### src/rtl/mpmc11_pkg.sv
// Shared mpmc11 controller types plus the write-burst generator FSM encoding.
package mpmc11_pkg;

    typedef enum logic [3:0] {
        IDLE        = 4'd0,
        ACTIVATE    = 4'd1,
        WRITE_CMD   = 4'd2,
        WRITE_DATA0 = 4'd3,
        WRITE_DATA1 = 4'd4,
        READ_CMD    = 4'd5,
        READ_DATA   = 4'd6,
        PRECHARGE   = 4'd7,
        REFRESH     = 4'd8
    } mpmc11_state_t;

    typedef enum logic [1:0] {
        WB_IDLE = 2'd0,
        WB_SEND = 2'd1,
        WB_FIN  = 2'd2
    } mpmc11_wr_burst_state_t;

    // Depth of the beat fifo; three entries cover the one-cycle buffer read latency.
    localparam int WB_FIFO_DEPTH = 3;

    // Modulo-3 pointer advance for the beat fifo.
    function automatic logic [1:0] wb_ptr_inc(input logic [1:0] p);
        return (p == 2'd2) ? 2'd0 : p + 2'd1;
    endfunction

    // The internal beat count reaches 256 for a full-length burst; the 8-bit
    // port saturates instead of wrapping back to 0.
    function automatic logic [7:0] wb_cnt_sat(input logic [8:0] c);
        return c[8] ? 8'hFF : c[7:0];
    endfunction

endpackage

### src/rtl/mpmc11_wr_beat_fifo.sv
// 3-deep synchronous beat fifo. When empty, an incoming word is presented at
// the head in the same cycle so the first beat needs no extra cycle.
module mpmc11_wr_beat_fifo
    import mpmc11_pkg::*;
#(
    parameter int W = 8
) (
    input  logic         clk,
    input  logic         rst,
    input  logic         flush,
    input  logic         push,
    input  logic [W-1:0] din,
    input  logic         pop,
    output logic [W-1:0] dout,
    output logic         valid,
    output logic [1:0]   count
);

    logic [W-1:0] mem [WB_FIFO_DEPTH];
    logic [1:0]   wr_ptr;
    logic [1:0]   rd_ptr;
    logic         empty;
    logic         store;
    logic         take;

    assign empty = (count == 2'd0);
    // A word pushed and popped in the same cycle while empty never lands in storage.
    assign store = push & ~(pop & empty);
    assign take  = pop & ~empty;
    assign valid = ~empty | push;
    assign dout  = empty ? din : mem[rd_ptr];

    // Pointer and occupancy bookkeeping; flush discards everything.
    always_ff @(posedge clk or posedge rst) begin
        if (rst) begin
            wr_ptr <= 2'd0;
            rd_ptr <= 2'd0;
            count  <= 2'd0;
        end else if (flush) begin
            wr_ptr <= 2'd0;
            rd_ptr <= 2'd0;
            count  <= 2'd0;
        end else begin
            if (store) wr_ptr <= wb_ptr_inc(wr_ptr);
            if (take)  rd_ptr <= wb_ptr_inc(rd_ptr);
            count <= count + {1'b0, store} - {1'b0, take};
        end
    end

    // Entry storage; contents are qualified by count so no reset is needed.
    always_ff @(posedge clk) begin
        if (store && !flush) mem[wr_ptr] <= din;
    end

endmodule

### src/rtl/mpmc11_wr_burst_gen.sv
// Write-side burst generator: reads burst_len+1 beats from the port write
// buffer and streams them onto the app_wdf channel with last-beat and done flags.
module mpmc11_wr_burst_gen
    import mpmc11_pkg::*;
#(
    parameter int WID   = 256,
    parameter int MASKW = WID / 8
) (
    input  logic               clk,
    input  logic               rst,
    input  mpmc11_state_t      state,
    input  logic [7:0]         burst_len,
    output logic               rd_en,
    output logic [7:0]         rd_addr,
    input  logic [WID-1:0]     rd_dat,
    input  logic [MASKW-1:0]   rd_sel,
    input  logic               app_wdf_rdy,
    output logic               app_wdf_wren,
    output logic               app_wdf_end,
    output logic [WID-1:0]     app_wdf_data,
    output logic [MASKW-1:0]   app_wdf_mask,
    output logic [7:0]         burst_cnt,
    output logic               done
);

    localparam int EW = WID + MASKW + 8;

    mpmc11_wr_burst_state_t fsm;
    mpmc11_wr_burst_state_t fsm_nxt;

    logic [7:0]       len_r;
    logic [8:0]       rd_ptr;
    logic             inflight;
    logic [7:0]       rd_idx_p1;
    logic [8:0]       cnt;
    logic             start;
    logic             clr;
    logic             pop;
    logic             fifo_valid;
    logic [1:0]       fifo_count;
    logic [EW-1:0]    head;
    logic [WID-1:0]   head_dat;
    logic [MASKW-1:0] head_sel;
    logic [7:0]       head_idx;

    assign start = (fsm == WB_IDLE) && (state == WRITE_DATA0);
    // Controller IDLE is an abort: everything in flight is dropped.
    assign clr   = start || (state == IDLE);
    assign pop   = app_wdf_wren & app_wdf_rdy;

    assign {head_dat, head_sel, head_idx} = head;

    assign rd_addr      = rd_ptr[7:0];
    assign burst_cnt    = wb_cnt_sat(cnt);
    assign app_wdf_data = app_wdf_wren ? head_dat : '0;
    assign app_wdf_mask = app_wdf_wren ? ~head_sel : '0;

    // Next-state and handshake outputs; credit check uses only registered state.
    always_comb begin
        fsm_nxt      = fsm;
        rd_en        = 1'b0;
        app_wdf_wren = 1'b0;
        app_wdf_end  = 1'b0;
        done         = 1'b0;
        case (fsm)
            WB_IDLE: begin
                if (start) fsm_nxt = WB_SEND;
            end
            WB_SEND: begin
                rd_en = (rd_ptr <= {1'b0, len_r}) &&
                        (({1'b0, fifo_count} + {2'b0, inflight}) < 3'd3);
                app_wdf_wren = fifo_valid;
                app_wdf_end  = fifo_valid && (head_idx == len_r);
                if (state == IDLE)
                    fsm_nxt = WB_IDLE;
                else if (app_wdf_wren && app_wdf_rdy && app_wdf_end)
                    fsm_nxt = WB_FIN;
            end
            WB_FIN: begin
                done    = 1'b1;
                fsm_nxt = WB_IDLE;
            end
            default: fsm_nxt = WB_IDLE;
        endcase
    end

    // FSM state, read pointer, in-flight flag and accepted-beat counter.
    always_ff @(posedge clk or posedge rst) begin
        if (rst) begin
            fsm      <= WB_IDLE;
            len_r    <= 8'd0;
            rd_ptr   <= 9'd0;
            inflight <= 1'b0;
            cnt      <= 9'd0;
        end else begin
            fsm <= fsm_nxt;
            if (start) len_r <= burst_len;
            if (clr) begin
                rd_ptr   <= 9'd0;
                inflight <= 1'b0;
                cnt      <= 9'd0;
            end else begin
                inflight <= rd_en;
                if (rd_en) rd_ptr <= rd_ptr + 9'd1;
                if (pop && (cnt < ({1'b0, len_r} + 9'd1))) cnt <= cnt + 9'd1;
            end
        end
    end

    // Beat index travels one cycle alongside the buffer read.
    always_ff @(posedge clk) begin
        if (rd_en) rd_idx_p1 <= rd_ptr[7:0];
    end

    mpmc11_wr_beat_fifo #(
        .W(EW)
    ) u_fifo (
        .clk   (clk),
        .rst   (rst),
        .flush (clr),
        .push  (inflight),
        .din   ({rd_dat, rd_sel, rd_idx_p1}),
        .pop   (pop),
        .dout  (head),
        .valid (fifo_valid),
        .count (fifo_count)
    );

endmodule
### config.mk
export PLATFORM = asap7
export DESIGN_NAME = mpmc11_wr_burst_gen
export DESIGN_NICKNAME = d
export VERILOG_FILES = /design/src/rtl/mpmc11_pkg.sv /design/src/rtl/mpmc11_wr_beat_fifo.sv /design/src/rtl/mpmc11_wr_burst_gen.sv
export SDC_FILE = /design/constraint.sdc
export NUM_CORES = 1
export LEC_CHECK = 0
export ABC_CLOCK_PERIOD_IN_PS = 410
export BUFFER_PORTS_ARGS = -buffer_cell BUFx2_ASAP7_75t_R
export CAP_MARGIN = 20
export CORE_MARGIN = 1.5
export CORE_UTILIZATION = 45
export CORNER = TC
export CTS_CLUSTER_DIAMETER = 8
export DETAILED_ROUTE_END_ITERATION = 8
export PLACE_DENSITY = 0.78
export SLEW_MARGIN = 15
export SYNTH_ARGS = -nofsm -noshare
export SYNTH_HDL_FRONTEND = slang
export SYNTH_SLANG_ARGS = --single-unit
### constraint.sdc
# times in ps, capacitances in fF
create_clock -name clk -period 410 [get_ports clk]
set_input_delay 41 -clock clk [delete_from_list [all_inputs] [get_ports clk]]
set_output_delay 41 -clock clk [all_outputs]
set_load 0.5 [all_outputs]
* Word level (Yosys, flattened, before mapping) *
Memory sizes are Yosys's and may differ from the RTL's.
Index checks and enable logic that the tools add are counted.

word-level totals
  memories = 1
  input bits = 303
  output and inout port bits = 308
  logic and storage cells = 80
  RAM bits = 888
  bits in registers = 43

memories
  name        words  bits a word  read ports  clocked after Yosys merged registers in  write ports  RTL line                   source
  u_fifo.mem  3      296          1           0                                        1            mpmc11_wr_beat_fifo.sv:19  logic [W-1:0] mem [WB_FIFO_DEPTH];

cells by class
  reductions and logical operators = 17
  bitwise logic cells = 8
  $add $sub $neg = 8
  muxes and demuxes = 26
  magnitude comparators = 3
  eq/ne operators = 8

operators with widths
  operator               count
  $mux W296              1
  $mux W256              1
  $mux W9                4
  $mux W32               1
  $not A32 Y32           1
  $mux W2                10
  $add A9 B1 Y9 const B  2
  $add A8 B1 Y9 const B  1
  $le A9 B8 Y1           1
  $lt A9 B9 Y1           1
  $eq A8 B8 Y1           1
  $mux W8                1
  $reduce_bool A2 Y1     4
  $logic_and A1 B1 Y1    7
  $mux W1                7
  $eq A2 B2 Y1 const B   3
  $add A2 B1 Y2 const B  2
  $and A1 B1 Y1          4
  $eq A4 B2 Y1 const B   1
  $logic_not A2 Y1       2
  $logic_not A4 Y1       1
  $pmux W2 S2            1
  $add A2 B1 Y3          1
  $lt A3 B2 Y1 const B   1
  10 further kinds       11

* Logic depth before layout (Yosys ltp) *
Gate-level depths: netlist of the first run.

  word-level depth = 11
  depth in mapped cells = 12
  depth with buffers taken out = 8

* Cells and area by module *
A second synthesis of the first run with hierarchy kept.

second synthesis, totals
  cell total of the unflattened synthesis = 4896
  area, all modules = 661.116 µm²

modules (own cells, without submodules)
  module               area an instance (µm²)  times used  cells an instance  sequential area each (µm²)
  mpmc11_wr_beat_fifo  596.964                 1           4291               261.215
  mpmc11_wr_burst_gen  64.152                  1           605                13.326

* Worst setup path after synthesis of the first run *
Ideal clock, no wire load.

  path type = register to register
  start = register len_r[3]
  end = register cnt[6]
  path slack = 36.5 ps
  cell stages (with the launch flop) = 11
  arrival = 346.9 ps
  data required time = 383.4 ps
  setup time = 26.6 ps
  clock period less this slack = 373.5 ps
  cells stage by stage = DFFASRHQNx1 > BUFx6f > OR5x1 > BUFx3 > OR2x2 > OA22x2 > OR3x1 > AND4x2 > OR3x1 > OR4x1 > AOI221x1

between the ends
  longest elaborated chain between the ends = 4

RTL lines
  what                                 RTL line                    source
  from (decl)                          mpmc11_wr_burst_gen.sv:31   logic [7:0] len_r;
  from (signal assigned)               mpmc11_wr_burst_gen.sv:97   if (start) len_r <= burst_len;
  $add A8 B1 Y9                        mpmc11_wr_burst_gen.sv:105  if (pop && (cnt < ({1'b0, len_r} + 9'd1))) cnt <= cnt + 9'd1;
  $lt A9 B9 Y1                         mpmc11_wr_burst_gen.sv:105
  $logic_and A1 B1 Y1                  mpmc11_wr_burst_gen.sv:105
  $reduce_bool A2 Y1 (no source line)  -
  to (signal assigned)                 mpmc11_wr_burst_gen.sv:105
  to (decl)                            mpmc11_wr_burst_gen.sv:35   logic [8:0] cnt;

No other way between the ends.
A chain may end at the register's enable or synchronous reset.

* Worst setup path after layout of the first run *
  start = register u_fifo.count[1]
  end = output port app_wdf_mask[29]

between the ends
  longest elaborated chain between the ends = 5
  elaborated cells on any way between the ends = 7
  those cells by class = mux: 3; bitwise: 3; reduce/logical: 1

RTL lines
  what                    RTL line                   source
  from (decl)             mpmc11_wr_beat_fifo.sv:16  output logic [1:0] count
  from (signal assigned)  mpmc11_wr_beat_fifo.sv:46  count <= count + {1'b0, store} - {1'b0, take};
  $logic_not A2 Y1 (*)    mpmc11_wr_beat_fifo.sv:26  assign empty = (count == 2'd0);
  $not A1 Y1              mpmc11_wr_beat_fifo.sv:30  assign valid = ~empty | push;
  $or A1 B1 Y1            mpmc11_wr_beat_fifo.sv:30
  $mux W1                 mpmc11_wr_burst_gen.sv:65  case (fsm)
  $mux W32 (*)            mpmc11_wr_burst_gen.sv:56  assign app_wdf_mask = app_wdf_wren ? ~head_sel : '0;
  to (decl)               mpmc11_wr_burst_gen.sv:21  output logic [MASKW-1:0] app_wdf_mask,

Mark *: on every way between the ends. The rest lies on a longest branch, timed or not.

==> results of run 1 <==
[registers in the layout, summed over array words and instances, names as in the netlist]
register       cells
rd_idx_p1          8
len_r              8
u_fifo.mem       888
inflight           1
rd_ptr             9
fsm                2
cnt                9
u_fifo.rd_ptr      2
u_fifo.wr_ptr      2
u_fifo.count       2
[where the power goes]
part	total, mW	leakage [nW]	switching (mW)	internal [mW]
combinational	8.44	486	3.80	4.63
clock	2.58	47.1	1.23	1.36
sequential	6.08	211	0.920	5.16
[metrics by stage]
step / hold slack (ps) / power [mW]
floorplan: 42.6 / 12.3
global placement: 51.4 / 13.4
detailed placement: 52.2 / 13.5
CTS: 0.00488 / 16.6
global route: 1.76 / 17.6
finish: 11.5 / 17.1
[synthesized netlist by cell type, types with 3 or more instances]
cell type / instances
DFFHQNx1: 896
BUFx2: 335
AOI211x1: 3
OA211x2: 590
OR2x2: 6
OA21x2: 55
OR3x1: 267
AO22x1: 3
DFFASRHQNx1: 35
BUFx4f: 39
AO221x1: 4
XNOR2x2: 20
AO21x1: 881
BUFx3: 74
AOI21x1: 26
OA22x2: 9
INVx1: 354
NOR2x1: 872
OAI21x1: 5
BUFx6f: 5
AND3x1: 19
NAND2x1: 331
OR4x1: 8
AND4x1: 5
AND2x2: 327
[layout make-up]
type	count	area (um^2)
inverters	354	15.5
well taps	351	10.2
repair buffers	1860	161
tie cells	35	1.53
clock buffers	89	24.6
clock inverters	37	10.5
flip-flops and latches	931	275
multi-input cells	3454	326
fillers	6013	613
[what timing repair did]
action,in CTS,in global routing
endpoints found under the hold margin,892,0
pin swaps,88,60
endpoints found under the setup margin,563,1145
cloned,27,34
setup buffers,19,19
gates resized for setup,145,108
hold buffers,1008,0
[worst max path at each step]
stage | start | endpoint | slack [ps]
after global routing | u_fifo.rd_ptr[1] | app_wdf_end | -100
final | u_fifo.count[1] | app_wdf_mask[29] | -83
after floorplan | len_r[3] | cnt[6] | 36
after CTS | u_fifo.rd_ptr[1] | app_wdf_end | -88
after detailed placement | u_fifo.count[0] | u_fifo.mem[2][92] | -5
after global placement | u_fifo.count[0] | u_fifo.mem[2][91] | -0.5
[logic make-up (layout without fill, tap and decap cells)]
group	Yosys count	after routing	share of synthesized area
buf+inv	807	2340	0.0793
flops	931	931	0.421
fa+ha+maj	1	1	0.000201
other cells	1	35	0.0000671
simple gates	1844	1845	0.249
compound gates	1586	1586	0.245
xor+xnor	22	22	0.00542
[worst max-delay path, cell delays in order, from the launching register on]
cell and delay, ps:
DFFASRHQNx1 69, NAND2x2 17, BUFx3 22, BUFx4f 26, BUFx10 39, OA211x2 78
OA21x2 25, BUFx2 20
[layer usage]
metal | share of wire | GRT usage | routed length (um)
M4 | 0.14 | 0.0358 | 2670
M3 | 0.49 | 0.252 | 9180
M2 | 0.33 | 0.275 | 6170
M6 | 0.00027 | 0 | 5
M7 | 0.00053 | 0.000619 | 10
M5 | 0.039 | 0.0335 | 732
==> impl_metrics.env, run 1 <==
export IMPL_start_util=0.453
export IMPL_ys_ff_latch=931
export IMPL_synthCells=5192
export IMPL_worst_r2r_endpoint="u_fifo.mem[2][92]"
export IMPL_violations="negative setup slack"
export IMPL_yosysSeqAreaShare=0.421
export IMPL_dp_slack_ps=-5.24
export IMPL_cap_violations=0
export IMPL_grt_setup_unrepaired="yes"
export IMPL_setup_tns_ps=-43753
export IMPL_clock_path_buffers=3
export IMPL_min_delay_start="rd_dat[99]"
export IMPL_cts_made_buffers=70
export IMPL_fin_cells=7111
export IMPL_place_area_um2=690
export IMPL_drt_pass1_iterations=4
export IMPL_holdPathStages=5
export IMPL_hold_viol=0
export IMPL_cp_data_required_time_ps=369
export IMPL_grt_overflow=0
export IMPL_layout_setup_ws_ps=-83.1
export IMPL_die_w_um=41.0
export IMPL_end_kind="output pin"
export IMPL_synth_area_leader_cell="DFFHQNx1"
export IMPL_syn_area_per_cell_um2=0.125
export IMPL_status="finished with violations"
export IMPL_dp_cells=5878
export IMPL_die_y_um=41.0
export IMPL_setup_viol=1149
export IMPL_skew_ps=13.0
export IMPL_clk_pin_slew_ps=17
export IMPL_area_growth_syn_to_layout_pct=26.4
export IMPL_synth_top_area_share=0.401
export IMPL_ys_dominant_reg_cell="DFFHQNx1"
export IMPL_grt_pass1_vias=49600
export IMPL_io_pins=611
export IMPL_root_buffer="BUFx8"
export IMPL_crit_type="register to output pin"
export IMPL_port_buffers=610
export IMPL_design_area_um2=824
export IMPL_final_common_cell="BUFx2"
export IMPL_finalCriticalPeriod_ps=493
export IMPL_vias=55200
export IMPL_clkLatencyLatePin_ps=108
export IMPL_cts_htree_levels=3
export IMPL_dp_hpwl_um=10400
export IMPL_fin_nets=7009
export IMPL_leakage_nw=744
export IMPL_first_iter_violations=1414
export IMPL_worst_ir_drop_vdd_v=0.0104
export IMPL_ant_nets=0
export IMPL_synth_warning_count=1
export IMPL_routabilityCongestion=0.559
export IMPL_rr_startpoint="fsm[1]"
export IMPL_drcViolationCount=0
export IMPL_tightest_slew_ps=250
export IMPL_syn_cell_area_um2=651
export IMPL_synthArstFlopShare=0.0376
export IMPL_synthTopCellsByArea="DFFHQNx1, AO21x1, NOR2x1, OA211x2, NAND2x1"
export IMPL_hold_path_class="primary input to register"
export IMPL_wire_per_inst_um=2.64
export IMPL_grt_max_degree=97
export IMPL_fp_dieArea_mm2=0.00168
export IMPL_vias_per_cell=7.77
export IMPL_final_max_slew_violation_count=0
export IMPL_cp_arrival_ps=452
export IMPL_min_period_over_period=1.20
export IMPL_groute_usage_overall=0.122
export IMPL_drive_above_1_share=0.445
export IMPL_cp_max_fo=61
export IMPL_min_to="u_fifo.mem[0][139]"
export IMPL_routed_wl_um=18800
export IMPL_fmax_ghz=2.03
export IMPL_yosysUniqueCellTypes=39
export IMPL_rr_worst_depth=11
export IMPL_power_density_mw_per_mm2=20800
export IMPL_diodes=0
export IMPL_finish_utilization=0.573
export IMPL_cts_tree="done"
export IMPL_rows=140
export IMPL_clock_sinks=931
export IMPL_final_cell_mix="BUFx2, DFFHQNx1, AO21x1"
export IMPL_ff2ff_setup_slack_ps=-67
export IMPL_core_area_mm2=0.00144
export IMPL_slew_headroom=0.219
export IMPL_start_kind="register"
export IMPL_grt_pass1_wl_um=27200
Power figures use the tool's default switching activity.
==> inputs of run 2 (changes only) <==
--- a/config.mk
+++ b/config.mk
@@ -9,11 +9,11 @@
 export BUFFER_PORTS_ARGS = -buffer_cell BUFx2_ASAP7_75t_R
 export CAP_MARGIN = 20
 export CORE_MARGIN = 1.5
-export CORE_UTILIZATION = 45
+export CORE_UTILIZATION = 57
 export CORNER = TC
 export CTS_CLUSTER_DIAMETER = 8
 export DETAILED_ROUTE_END_ITERATION = 8
-export PLACE_DENSITY = 0.78
+export PLACE_DENSITY = 0.92
 export SLEW_MARGIN = 15
 export SYNTH_ARGS = -nofsm -noshare
 export SYNTH_HDL_FRONTEND = slang
==> impl_metrics.env, run 2 (same netlist as run 1, synthesis figures left out) <==
export IMPL_status="finished with violations"
export IMPL_violations="negative setup slack"
export IMPL_grt_setup_unrepaired="yes"
export IMPL_ant_nets=0
export IMPL_cp_data_required_time_ps=369
export IMPL_final_common_cell="BUFx2"
export IMPL_fin_cells=7127
export IMPL_cap_violations=0
export IMPL_vias_per_cell=8.60
export IMPL_tightest_slew_ps=199
export IMPL_fillers=3325
export IMPL_hold_viol=0
export IMPL_routed_wl_um=23800
export IMPL_cts_tree="done"
export IMPL_grt_pass1_wl_um=30800
export IMPL_power_density_mw_per_mm2=21700
export IMPL_cp_arrival_ps=463
export IMPL_dp_hpwl_um=9880
export IMPL_crit_type="register to output pin"
export IMPL_rows=124
export IMPL_largestRegisters="u_fifo.mem (888), cnt (9), rd_ptr (9)"
export IMPL_p_int_mw=11.6
export IMPL_die_y_um=36.8
export IMPL_first_iter_violations=2035
export IMPL_port_buffers=610
export IMPL_start_util=0.577
export IMPL_drt_pass1_iterations=5
export IMPL_drcViolationCount=0
export IMPL_vias=61300
export IMPL_clk_pin_slew_ps=19
export IMPL_setup_tns_ps=-48835
export IMPL_top_register="u_fifo.mem"
export IMPL_cp_cell_sequence="BUFx3 > NAND2x2 > BUFx6f > BUFx3 > BUFx24 > BUFx24 > OA211x2 > BUFx3"
export IMPL_drive_above_1_share=0.465
export IMPL_switching_share=0.365
export IMPL_die_w_um=36.8
export IMPL_hold_path_class="primary input to register"
export IMPL_holdPathStages=5
export IMPL_path_common_cell="BUFx3"
export IMPL_p_seq_frac=0.342
export IMPL_grt_pass1_vias=53500
export IMPL_cts_made_buffers=55
export IMPL_worst_ir_drop_vdd_v=0.00821
export IMPL_ff2ff_setup_slack_ps=-79
export IMPL_slew_headroom=0.378
export IMPL_grt_overflow=0
export IMPL_clock_path_buffers=3
export IMPL_area_growth_syn_to_layout_pct=29.2
export IMPL_wire_per_inst_um=3.34
export IMPL_groute_usage_overall=0.177
export IMPL_clkLatencyLatePin_ps=111
export IMPL_grt_max_degree=141
export IMPL_fin_nets=7075
export IMPL_rr_worst_depth=12
export IMPL_clock_sinks=931
export IMPL_clkPwrFrac=0.121
export IMPL_final_cell_mix="BUFx2, DFFHQNx1, AO21x1"
export IMPL_fp_dieArea_mm2=0.00135
export IMPL_cp_max_fo=83
export IMPL_start_kind="register"
export IMPL_finalCriticalPeriod_ps=504
export IMPL_final_max_slew_violation_count=0
export IMPL_io_pins=611
export IMPL_cts_htree_levels=2
export IMPL_fmax_ghz=1.98
export IMPL_largest_reg_flops=888
export IMPL_layout_setup_ws_ps=-94.0
export IMPL_routabilityCongestion=0.564
export IMPL_cpLargestDelayFamily="buffers and inverters"
export IMPL_worstSetupPathDepth=8
export IMPL_leakage_nw=784
export IMPL_root_buffer="BUFx8"
export IMPL_min_period_over_period=1.23
export IMPL_critPathBufInv=6
export IMPL_skew_ps=12.4
export IMPL_end_kind="output pin"
export IMPL_crit_slowest_cell="OA211x2"
export IMPL_finish_utilization=0.745
export IMPL_dp_cells=5820
export IMPL_p_switching_mw=6.65
export IMPL_p_comb_frac=0.537
export IMPL_max_stage_delay_ps=74
export IMPL_diodes=0
export IMPL_core_area_mm2=0.00113
export IMPL_setup_viol=1169
[run 2: cell count changes in the layout (fill, tap and decap cells not counted), moves of 74 or more]
cell     change
NAND2x2     +92
BUFx2      -161
BUFx12f     +74
NAND2x1     -92
BUFx3      +156
[run 2: worst paths after layout]
kind | start | to
max | u_fifo.count[1] | app_wdf_data[133]
min | rd_dat[212] | u_fifo.mem[0][252]
max reg2reg | u_fifo.count[1] | u_fifo.mem[0][63]
min reg2reg | u_fifo.mem[1][2] | u_fifo.mem[1][2]
max in group asynchronous | rst | len_r[2]
min in group asynchronous | rst | fsm[1]
[run 2: layer usage]
layer / GRT usage / routed length, um / share of wire
M7: 0 / 28 / 0.0012
M6: 0 / 34 / 0.0014
M5: 0.0668 / 1710 / 0.072
M4: 0.0534 / 4140 / 0.17
M3: 0.382 / 11900 / 0.50
M2: 0.360 / 5940 / 0.25
[run 2: stage by stage]
| stage | instance area, um^2 | total power, mW | setup slack, ps | hold WS (ps) |
|---|---|---|---|---|
| 2_1_floorplan | 653 | 12.3 | 36.5 | 42.6 |
| 3_3_place_gp | 686 | 13.3 | 11.2 | 51.4 |
| 3_5_place_dp | 686 | 13.5 | 10.7 | 52.3 |
| 4_1_cts | 813 | 16.6 | -79.8 | 0.0220 |
| 5_1_grt | 842 | 18.5 | -103 | 0.379 |
| 6_report | 842 | 18.2 | -94.0 | 6.68 |
[run 2: power by group through the flow]
stage               clock network (mW)  logic [mW]  registers, mW
finish                            2.20        9.80           6.23
floorplan                            0        6.26           6.07
CTS                               2.15        8.40           6.08
detailed placement                   0        7.29           6.16
global placement                     0        7.20           6.13
global route                      2.24        9.98           6.27
[run 2: repair_timing]
action                                  CTS  global route
hold buffers                            962             3
resized for setup                       364           375
setup buffers                            41            83
pin swaps                               187           470
endpoints found under the hold margin   896             3
endpoints found under the setup margin  290          1087
gates cloned                             74            55
[run 2: worst min-delay path: cells and delay by family]
| kind | cells | cell delay, ps |
|---|---|---|
| AOI/OAI and AO/OA | 1 | 21 |
| buffers and inverters | 4 | 71 |
[run 2: area by class of cell]
type,count,area (um^2),share of cell area
multi-input cells,3453,331,0.393
flip-flops and latches,931,275,0.326
repair buffers,1942,185,0.219
clock buffers,83,21.4,0.0255
inverters,354,15.6,0.0185
well taps,311,9.07,0.0108
clock inverters,18,3.81,0.00452
tie cells,35,1.53,0.00182
